**src/rtl/modulo_input.sv**
```systemverilog
// modulo_input: debounced push-button capture of the board switches for the IN instruction.
// Optional macro INPUT_SIGN_EXT_EN sign-extends the captured value instead of zero-extending it.
module modulo_input #(
  parameter int unsigned DEBOUNCE_CYCLES = 1000000,
  parameter int unsigned DATA_W          = 13
) (
  input  logic              clk,
  input  logic              rst_n,
  input  logic              enable_in,
  input  logic              switch_enable,
  input  logic [DATA_W-1:0] switches,
  input  logic              button_n,
  output logic [31:0]       valor_entrada,
  output logic              input_ready,
  output logic              cpu_wait
);

  localparam int unsigned CNT_W = $clog2(DEBOUNCE_CYCLES);
  localparam int unsigned EXT_W = 32 - DATA_W;
  localparam logic [CNT_W-1:0] CNT_LAST = CNT_W'(DEBOUNCE_CYCLES - 1);

  typedef enum logic [1:0] {IDLE, WAIT_PRESS, WAIT_RELEASE, DONE} state_t;

  state_t           state;
  state_t           state_next_c;
  logic             capture_c;
  logic [31:0]      capture_value_c;

  logic             sync1;
  logic             sync2;
  logic             stable;
  logic [CNT_W-1:0] cnt;
  logic             press_evt;
  logic             release_evt;

  // Two-flop synchroniser for the asynchronous key
  always_ff @(posedge clk or negedge rst_n) begin
    if (!rst_n) begin
      sync1 <= 1'b1;
      sync2 <= 1'b1;
    end else begin
      sync1 <= button_n;
      sync2 <= sync1;
    end
  end

  // Accept a level change only after DEBOUNCE_CYCLES consecutive differing samples
  always_ff @(posedge clk or negedge rst_n) begin
    if (!rst_n) begin
      stable      <= 1'b1;
      cnt         <= '0;
      press_evt   <= 1'b0;
      release_evt <= 1'b0;
    end else begin
      press_evt   <= 1'b0;
      release_evt <= 1'b0;
      if (sync2 != stable) begin
        if (cnt == CNT_LAST) begin
          stable      <= sync2;
          cnt         <= '0;
          press_evt   <= ~sync2;
          release_evt <= sync2;
        end else begin
          cnt <= cnt + CNT_W'(1);
        end
      end else begin
        cnt <= '0;
      end
    end
  end

`ifdef INPUT_SIGN_EXT_EN
  assign capture_value_c = {{EXT_W{switches[DATA_W-1]}}, switches};
`else
  assign capture_value_c = {{EXT_W{1'b0}}, switches};
`endif

  // Handshake state register
  always_ff @(posedge clk or negedge rst_n) begin
    if (!rst_n) begin
      state <= IDLE;
    end else begin
      state <= state_next_c;
    end
  end

  // Next state; a dropped request aborts before any capture in the same cycle
  always_comb begin
    state_next_c = state;
    capture_c    = 1'b0;
    case (state)
      IDLE: begin
        if (enable_in) state_next_c = WAIT_PRESS;
      end
      WAIT_PRESS: begin
        if (!enable_in) begin
          state_next_c = IDLE;
        end else if (press_evt && switch_enable) begin
          capture_c    = 1'b1;
          state_next_c = WAIT_RELEASE;
        end
      end
      WAIT_RELEASE: begin
        if (!enable_in)       state_next_c = IDLE;
        else if (release_evt) state_next_c = DONE;
      end
      DONE: begin
        if (!enable_in) state_next_c = IDLE;
      end
      default: state_next_c = IDLE;
    endcase
  end

  // Registered outputs: captured value and DONE decode
  always_ff @(posedge clk or negedge rst_n) begin
    if (!rst_n) begin
      valor_entrada <= '0;
      input_ready   <= 1'b0;
    end else begin
      if (capture_c) valor_entrada <= capture_value_c;
      input_ready <= (state_next_c == DONE);
    end
  end

  // Stall must assert in the same cycle the request rises
  assign cpu_wait = enable_in & (state != DONE);

endmodule

```
**config.mk**
```make
export PLATFORM = asap7
export DESIGN_NAME = modulo_input
export DESIGN_NICKNAME = d
export VERILOG_FILES = /design/src/rtl/modulo_input.sv
export SDC_FILE = /design/constraint.sdc
export NUM_CORES = 1
export LEC_CHECK = 0
export BUFFER_PORTS_ARGS = -buffer_cell BUFx2_ASAP7_75t_R
export CORE_AREA = 1.2 1.2 9.2 9.4
export CORNER = TC
export CTS_BUF_LIST = BUFx4_ASAP7_75t_R
export CTS_CLUSTER_SIZE = 20
export DETAILED_ROUTE_END_ITERATION = 8
export DIE_AREA = 0 0 10.4 10.6
export GPL_TIMING_DRIVEN = 1
export HOLD_SLACK_MARGIN = 15.0
export PLACE_DENSITY_LB_ADDON = 0.1
export SYNTH_ARGS = -nofsm -noshare
export SYNTH_HDL_FRONTEND = slang
export SYNTH_SLANG_ARGS = --single-unit
```
**constraint.sdc**
```tcl
# times in ps, capacitances in fF
create_clock -name clk -period 293 [get_ports clk]
set_input_delay 14.65 -clock clk [delete_from_list [all_inputs] [get_ports clk]]
set_output_delay 14.65 -clock clk [all_outputs]
set_load 1 [all_outputs]
```
==> results of run 1 <==
==> synth_stat cells (3+ instances only) <==
cell type    number
NOR2x1            3
NAND2x1          22
OAI21x1           5
AO31x2            4
OR4x1             7
BUFx2            24
AND2x2            4
OR2x2             6
AND3x1           15
OA211x2           4
INVx1            29
OR3x1             9
OA21x2           14
OR5x1             4
DFFASRHQNx1      41
==> worst register-to-register path, delay by kind of cell (launching register included) <==
kind | cells | stage delay (ps)
and+or+nand+nor | 2 | 82
buffers and inverters | 3 | 81
DFF | 1 | 73
AOI/OAI and AO/OA | 1 | 24
==> stage by stage <==
stage / power (mW) / setup slack (ps) / instances / hold slack [ps] / area [sq um]
floorplan: 0.140 / 30.6 / 265 / -12.0 / 33.0
global placement: 0.148 / 33.1 / 333 / 20.1 / 35.4
detailed placement: 0.148 / 29.7 / 333 / 20.2 / 35.4
CTS: 0.248 / 21.7 / 392 / 20.2 / 39.8
global route: 0.255 / 9.83 / 392 / 22.6 / 39.8
finish: 0.246 / 17.4 / 392 / 20.5 / 39.8
==> registers in the layout (all words and copies together) (netlist names) <==
signal	cells
valor_entrada	13
press_evt	1
stable	1
input_ready	1
release_evt	1
sync1	1
state	2
sync2	1
cnt	20
==> per-layer routing <==
| metal | track usage (%) | vias to the layer above | share of wire [%] |
|---|---|---|---|
| M5 | 2.67 | 0 | 5.3 |
| M2 | 13.1 | 1175 | 37 |
| M4 | 2.35 | 35 | 7.5 |
| M3 | 13.2 | 112 | 50 |
| M7 | 0 | - | 0 |
| M1 | - | 850 | - |
| M6 | 0 | 0 | 0 |
==> worst max path at each step <==
stage / startpoint / end / slack, ps
after floorplan: cnt[0] / cnt[16] / 31
after global placement: cnt[1] / cnt[16] / 33
after detailed placement: cnt[1] / cnt[16] / 30
after CTS: state[1] / valor_entrada[11] / 22
after global routing: state[1] / valor_entrada[8] / 10
final: state[1] / valor_entrada[12] / 17
==> logic make-up after synthesis <==
family | Yosys count | synth area share (%)
buf+inv | 55 | 10.7
xor+xnor | 4 | 2.11
compound gates | 32 | 13.6
simple gates | 73 | 22.2
other cells | 2 | 0.287
flops | 41 | 51.1
==> power groups by stage <==
stage               sequential [mW]  clock [mW]  combinational, mW
global route                  0.118      0.0969             0.0402
finish                        0.118      0.0906             0.0374
global placement              0.121           0             0.0265
detailed placement            0.121           0             0.0266
floorplan                     0.121           0             0.0193
CTS                           0.118      0.0934             0.0370
==> cell usage in the layout, fill, tap and decap left out, drive strengths merged <==
cell type	n
BUF	93
OA211	4
AND3	16
OR4	7
NAND2	22
DFFASRHQN	41
OR2	6
AO21	2
TIEHI	41
OA31	2
OA21	14
OR5	4
XOR2	2
TIELO	19
INV	31
AND2	4
NOR2	3
OAI21	5
AOI21	1
OR3	9
AO31	4
XNOR2	2
NOR3	2
==> final cells by class <==
class | instances | share of cell area [%]
Timing Repair Buffer | 87 | 16.1
Clock buffer | 6 | 1.54
Clock inverter | 2 | 0.293
Multi-Input combinational cell | 109 | 29.0
Sequential cell | 41 | 39.0
Tie cell | 60 | 6.59
Inverter | 29 | 3.19
Tap cell | 58 | 4.25
==> results_dict.tcl, run 1 <==
set metrics [dict create \
    status "finished, final reports clean" \
    clock_sinks 41 \
    hold_viol_final 0 \
    drv_cap 0 \
    synthFlopType "DFFASRHQNx1" \
    h-tree-depth 2 \
    io-pin-count 52 \
    start_util_pct 49.0 \
    port_buffers 32 \
    syn_inst 207 \
    worstSetupEndpointType "flop" \
    criticalPathCategory "reg2reg" \
    ys_types 26 \
    netlist_area_sq_um 30.4 \
    place_hpwl_um 385 \
    setup-tns-final_ps 0 \
    nets 351 \
    critPathTopFamily "buffers and inverters" \
    die_y_um 10.6 \
    syn_avg_cell_area_sq_um 0.147 \
    cts_setup_buffers 0 \
    min_period_over_period_pct 94.1 \
    p_int_mw 0.172 \
    grt_pass1_vias 2123 \
    seqCellArea_sq_um 15.5 \
    core_sq_um 62.2 \
    num_vias 2172 \
    worstReg2RegStart "state[1]" \
    p_sw_share_pct 29.9 \
    finalSetupViolCount 0 \
    die_area_sq_um 110 \
    rsz0062_at_grt "no" \
    clockBufferDepth 2 \
    ctsRootBufferMaster "BUFx4" \
    async_flop_share_pct 100 \
    drive_gt1_share_pct 40.1 \
    cts_buffers 5 \
    diodes 0 \
    grt_pass1_wl_um 929 \
    fillers 357 \
    fin_skew_ps 3.35 \
    critPathMaxFanout 27 \
    report.final.slew_viol_count 0 \
    dr.first_iter.drc_count 75 \
    crit_chain "INVx1, OR5x1, BUFx3, NAND2x1, OA21x2, BUFx2" \
    p_sw_mw 0.0734 \
    grt_max_degree 28 \
    synthTopCellsByArea "DFFASRHQNx1 51%, NAND2x1 6.3%, BUFx2 5.7%" \
    ir_drop_uv 1900 \
    gp_congestion 0.555 \
    clockPowerShare_pct 36.9 \
    worst-endpoint-required_ps 333 \
    synth_top_area_share_pct 51.1 \
    critical_path_depth 6 \
    yosys_warnings 1 \
    power_density_nw_per_um2 6170 \
    cts_tree "built" \
    ctsResizeCount 0 \
    hold_class "in2async" \
    min_period_ps 276 \
    dr_wl_m3_um 276 \
    postLayoutCoreUtil_pct 64.0 \
    crit_arrival_ps 316 \
    rows 29 \
    timing.critical_path.buf_inv 3 \
    hold_buffers 51 \
    track_usage_pct 6.41 \
    wl_per_cell_um 1.40 \
    routed_wl_um 549 \
    grt_overflow 0 \
    area_growth_pct 30.8 \
    r2r-end "valor_entrada[12]" \
    routed-wl-m4_um 41 \
    dr.pass1.iters 3 \
    timing.slew.headroom_pct 65.4 \
    clkTransAtPathRegs_ps 23 \
    r2r_cells 6 \
    clk-insertion-delay-late_ps 55 \
    ys_seq_area_share_pct 51.1 \
    viasPerCell 5.54 \
    power_frac_seq_pct 47.9 \
    worst_setup_path_start_kind "flop" \
    timing.reg2reg.setup_slack_ps 17 \
    cellLeakagePower_nw 27.5 \
    drtAntennaViolNets 0 \
    drc 0 \
    worst_slew_pin_slew_ps 111 \
    cp_slowest_cell "DFFASRHQNx1" \
    die_w_um 10.4 \
    slowest_delay_ps 73 \
    max_freq_ghz 3.63 \
    ys_ff_latch 41 \
    power_frac_comb_pct 15.2 \
    m2Wirelength_um 201 \
    multiInputGateArea_sq_um 11.5 \
    yosys.area.top_type "DFFASRHQNx1" \
]
No activity file was read; power rests on OpenSTA's default activity.
==> inputs of run 2 (changes only) <==
Clock period 293 ps to 325 ps, I/O delays scaled along.
==> results_dict.tcl, run 2 (synthesis gave the netlist of run 1 again) <==
set metrics [dict create \
    status "finished, final reports clean" \
    area_growth_pct 30.4 \
    criticalPathCategory "reg2reg" \
    report.final.slew_viol_count 0 \
    gp_congestion 0.555 \
    min_from "enable_in" \
    dp_slack_ps 45.0 \
    power_density_nw_per_um2 5660 \
    routed_wl_um 545 \
    die_w_um 10.4 \
    cts_tree "built" \
    min_period_over_period_pct 87.8 \
    port_buffers 32 \
    power_mw 0.225 \
    place_hpwl_um 376 \
    grt_pass1_wl_um 909 \
    ctsRootBufferMaster "BUFx4" \
    dr.pass1.iters 4 \
    largest_register "cnt" \
    setup-tns-final_ps 0 \
    h-tree-depth 2 \
    cts_setup_buffers 0 \
    ir_drop_uv 1800 \
    fillers 360 \
    ctsResizeCount 0 \
    die_area_sq_um 110 \
    hold_class "in2reg" \
    worst-endpoint-required_ps 379 \
    clock_sinks 41 \
    r2r-end "cnt[16]" \
    viasPerCell 5.56 \
    worst_slew_pin_slew_ps 108 \
    min_period_ps 285 \
    die_y_um 10.6 \
    r2r_cells 4 \
    grt_pass1_vias 2082 \
    grt_overflow 0 \
    clockBufferDepth 2 \
    timing.reg2reg.setup_slack_ps 40 \
    final_cell_mix "82 x BUFx2, 41 x DFFASRHQNx1, 41 x TIEHIx1" \
    drive_gt1_share_pct 39.8 \
    rsz0062_at_grt "no" \
    min_to "state[1]" \
    clkTransAtPathRegs_ps 26 \
    num_vias 2169 \
    track_usage_pct 6.29 \
    worstReg2RegStart "cnt[0]" \
    final_common_cell "BUFx2" \
    critPathMaxFanout 11 \
    drv_cap 0 \
    nets 349 \
    cts_buffers 5 \
    fin_skew_ps 4.07 \
    start_util_pct 49.0 \
    hold_path_depth 5 \
    wl_per_cell_um 1.40 \
    grt_max_degree 28 \
    cellLeakagePower_nw 27.4 \
    worstSetupEndpointType "flop" \
    io-pin-count 52 \
    clk-insertion-delay-late_ps 58 \
    worst_setup_path_start_kind "flop" \
    top_regs "cnt x20, valor_entrada x13, state x2" \
    rows 29 \
    timing.slew.headroom_pct 66.2 \
    drc 0 \
    diodes 0 \
    hold_viol_final 0 \
    drtAntennaViolNets 0 \
    max_freq_ghz 3.50 \
    finalSetupViolCount 0 \
    core_sq_um 62.2 \
    fin_ws_ps 39.6 \
    crit_arrival_ps 340 \
    largest_reg_flops 20 \
    dr.first_iter.drc_count 50 \
]
[run 2: cell types whose count changed in the layout (fill, tap and decap cells not counted), sizes merged]
cell	before	now
BUF	93	90
INV	31	32
[run 2: cell type report]
type	instances	area, sq um	share of cell area, %
Clock inverter	3	0.262	0.661
Timing Repair Buffer	85	6.24	15.7
Inverter	29	1.27	3.20
Clock buffer	5	0.510	1.29
Multi-Input combinational cell	109	11.5	29.1
Sequential cell	41	15.5	39.2
Tie cell	60	2.62	6.61
Tap cell	58	1.69	4.26
[run 2: critical path, cell delays in order (launching register included)]
cell and delay, ps:
DFFASRHQNx1 81, OR4x1 66, OR3x1 67, OR4x1 47, AND3x2 19
[run 2: timing repair]
action                                 in CTS  in global routing
hold buffers                               50                  0
endpoints found under the hold margin      40                  0
setup endpoints to repair                   0                  0
[run 2: worst max-delay path by stage]
stage / startpoint / endpoint
after floorplan: cnt[0] / cnt[16]
after global placement: cnt[0] / cnt[16]
after detailed placement: cnt[0] / cnt[16]
after CTS: cnt[0] / cnt[16]
after global routing: cnt[0] / cnt[18]
final: cnt[0] / cnt[16]
[run 2: power breakdown]
group	leakage (nW)	internal, mW	switching (mW)
clock	0.904	0.0326	0.0528
combinational	19.8	0.0169	0.0159
sequential	6.72	0.103	0.00329
[run 2: layer usage]
layer	vias to the layer above	wire (um)	GRT usage, %
M7	-	0	0
M6	0	0	0
M5	0	32	2.82
M4	37	37	1.98
M3	99	276	13.0
M2	1187	200	12.9
M1	846	-	-
[run 2: metrics by stage]
step / instances / hold WS [ps] / cell area [sq um] / utilization, %
global route: 390 / 18.8 / 39.7 / 63.9
CTS: 390 / 15.1 / 39.7 / 63.9
detailed placement: 332 / 22.1 / 35.3 / 56.7
global placement: 332 / 21.7 / 35.3 / 56.7
floorplan: 265 / -10.4 / 33.0 / -
finish: 390 / 14.6 / 39.7 / 63.9
==> inputs of run 3 (changes only) <==
Settings changed: RECOVER_POWER from default to 100.
==> results_dict.tcl, run 3 (synthesis gave the netlist of run 1 again) <==
set metrics [dict create \
    die_y_um 10.6 \
    critPathTopFamily "buffers and inverters" \
    timing.critical_path.buf_inv 3 \
    hold_viol_final 0 \
    clkTransAtPathRegs_ps 25 \
    ctsResizeCount 0 \
    track_usage_pct 6.29 \
    drv_cap 0 \
    m2Wirelength_um 200 \
    cp-endpoint "valor_entrada[9]" \
    timing.reg2reg.setup_slack_ps 33 \
    rows 29 \
    nets 349 \
    clockBufferDepth 2 \
    hold_slack_ps 14.6 \
    grt_overflow 0 \
    dr.pass1.iters 4 \
    criticalPathCategory "reg2reg" \
    drive_gt1_share_pct 39.8 \
    final_common_cell "BUFx2" \
    gp_congestion 0.555 \
    cts_tree "built" \
    min_period_over_period_pct 89.9 \
    cellLeakagePower_nw 27.3 \
    area_growth_pct 30.3 \
    critical_path.most_common_cell "BUFx2" \
    final_cell_mix "84 x BUFx2, 41 x DFFASRHQNx1, 41 x TIEHIx1" \
    status "finished, final reports clean" \
    hold_class "in2reg" \
    slowest_delay_ps 73 \
    clk-insertion-delay-late_ps 58 \
    setup-tns-final_ps 0 \
    ir_drop_uv 1800 \
    cts_buffers 5 \
    crit_chain "INVx1, OR5x1, BUFx2, NAND2x1, OA21x2, BUFx2" \
    cts_setup_buffers 0 \
    fillers 361 \
    dr.first_iter.drc_count 50 \
    ctsRootBufferMaster "BUFx4" \
    grt_pass1_wl_um 909 \
    worst_slew_pin_slew_ps 125 \
    cp_slowest_cell "DFFASRHQNx1" \
    place_hpwl_um 376 \
    report.final.slew_viol_count 0 \
    worst_setup_path_start_kind "flop" \
    viasPerCell 5.56 \
    critPathMaxFanout 27 \
    core_sq_um 62.2 \
    crit_arrival_ps 334 \
    fin_skew_ps 4.07 \
    drc 0 \
    top_regs "cnt x20, valor_entrada x13, state x2" \
    max_freq_ghz 3.42 \
    critical_path_depth 6 \
    grt_pass1_vias 2082 \
    io-pin-count 52 \
    diodes 0 \
    grt_max_degree 28 \
    finalSetupViolCount 0 \
    rsz0062_at_grt "no" \
    num_vias 2169 \
    start_util_pct 49.0 \
    dr_wl_m3_um 276 \
    routed-wl-m4_um 37 \
    drtAntennaViolNets 0 \
    min_period_ps 292 \
    die_w_um 10.4 \
    power_density_nw_per_um2 5660 \
    clock_sinks 41 \
    largest_register "cnt" \
    die_area_sq_um 110 \
    port_buffers 32 \
    wl_per_cell_um 1.40 \
    timing.slew.headroom_pct 60.9 \
    h-tree-depth 2 \
    placed_area_sq_um 35.3 \
    crit_start "state[1]" \
    worst-endpoint-required_ps 367 \
    worstSetupEndpointType "flop" \
    r2r_cells 6 \
    routed_wl_um 545 \
    final_cell_area_sq_um 39.7 \
    r2r-end "valor_entrada[9]" \
    worstReg2RegStart "state[1]" \
    largest_reg_flops 20 \
]
[run 3: power breakdown]
part,internal (mW),switching [mW]
registers,0.103,0.00329
logic,0.0168,0.0159
clock network,0.0326,0.0528
total,0.152,0.0721
[run 3: worst register-to-register path, stage delays in order (launching register included)]
cell	delay (ps)
DFFASRHQNx1	73
INVx1	20
OR5x1	48
BUFx2	59
NAND2x1	34
OA21x2	25
BUFx2	18
[run 3: worst min path at each step]
stage	start	to	slack [ps]	cells after the start
global placement	button_n	sync1	22	1
global route	enable_in	state[1]	19	5
CTS	enable_in	state[1]	15	5
floorplan	rst_n	stable	-10	0
finish	enable_in	state[1]	15	5
detailed placement	button_n	sync1	22	1
[run 3: what timing repair did]
item                       CTS  global route
setup endpoints to repair    0             0
hold endpoints to repair    40             0
hold buffers                50             0
[run 3: layout make-up]
type | instances | area (sq um) | area share, %
tap | 58 | 1.69 | 4.26
clock inverter | 3 | 0.262 | 0.662
sequential | 41 | 15.5 | 39.2
inverter | 29 | 1.27 | 3.20
multi-input combinational | 109 | 11.5 | 29.1
timing repair buffer | 85 | 6.21 | 15.7
tie | 60 | 2.62 | 6.62
clock buffer | 5 | 0.510 | 1.29
[run 3: stage by stage]
stage                     cells  setup slack, ps  utilization, %  total power, mW
final                       390             32.9            63.8            0.224
after global routing        390             23.3            63.8            0.233
after CTS                   390             40.7            63.9            0.226
after detailed placement    332             45.0            56.7            0.133
after global placement      332             49.4            56.7            0.133
after floorplan             265             62.6               -            0.127
[run 3: metal layers]
layer | vias to the layer above | global-route usage (%) | part of all wire (%)
M3 | 99 | 13.0 | 51
M6 | 0 | 0 | 0
M1 | 846 | - | -
M5 | 0 | 2.82 | 5.9
M2 | 1187 | 12.9 | 37
M7 | - | 0 | 0
M4 | 37 | 1.98 | 6.8
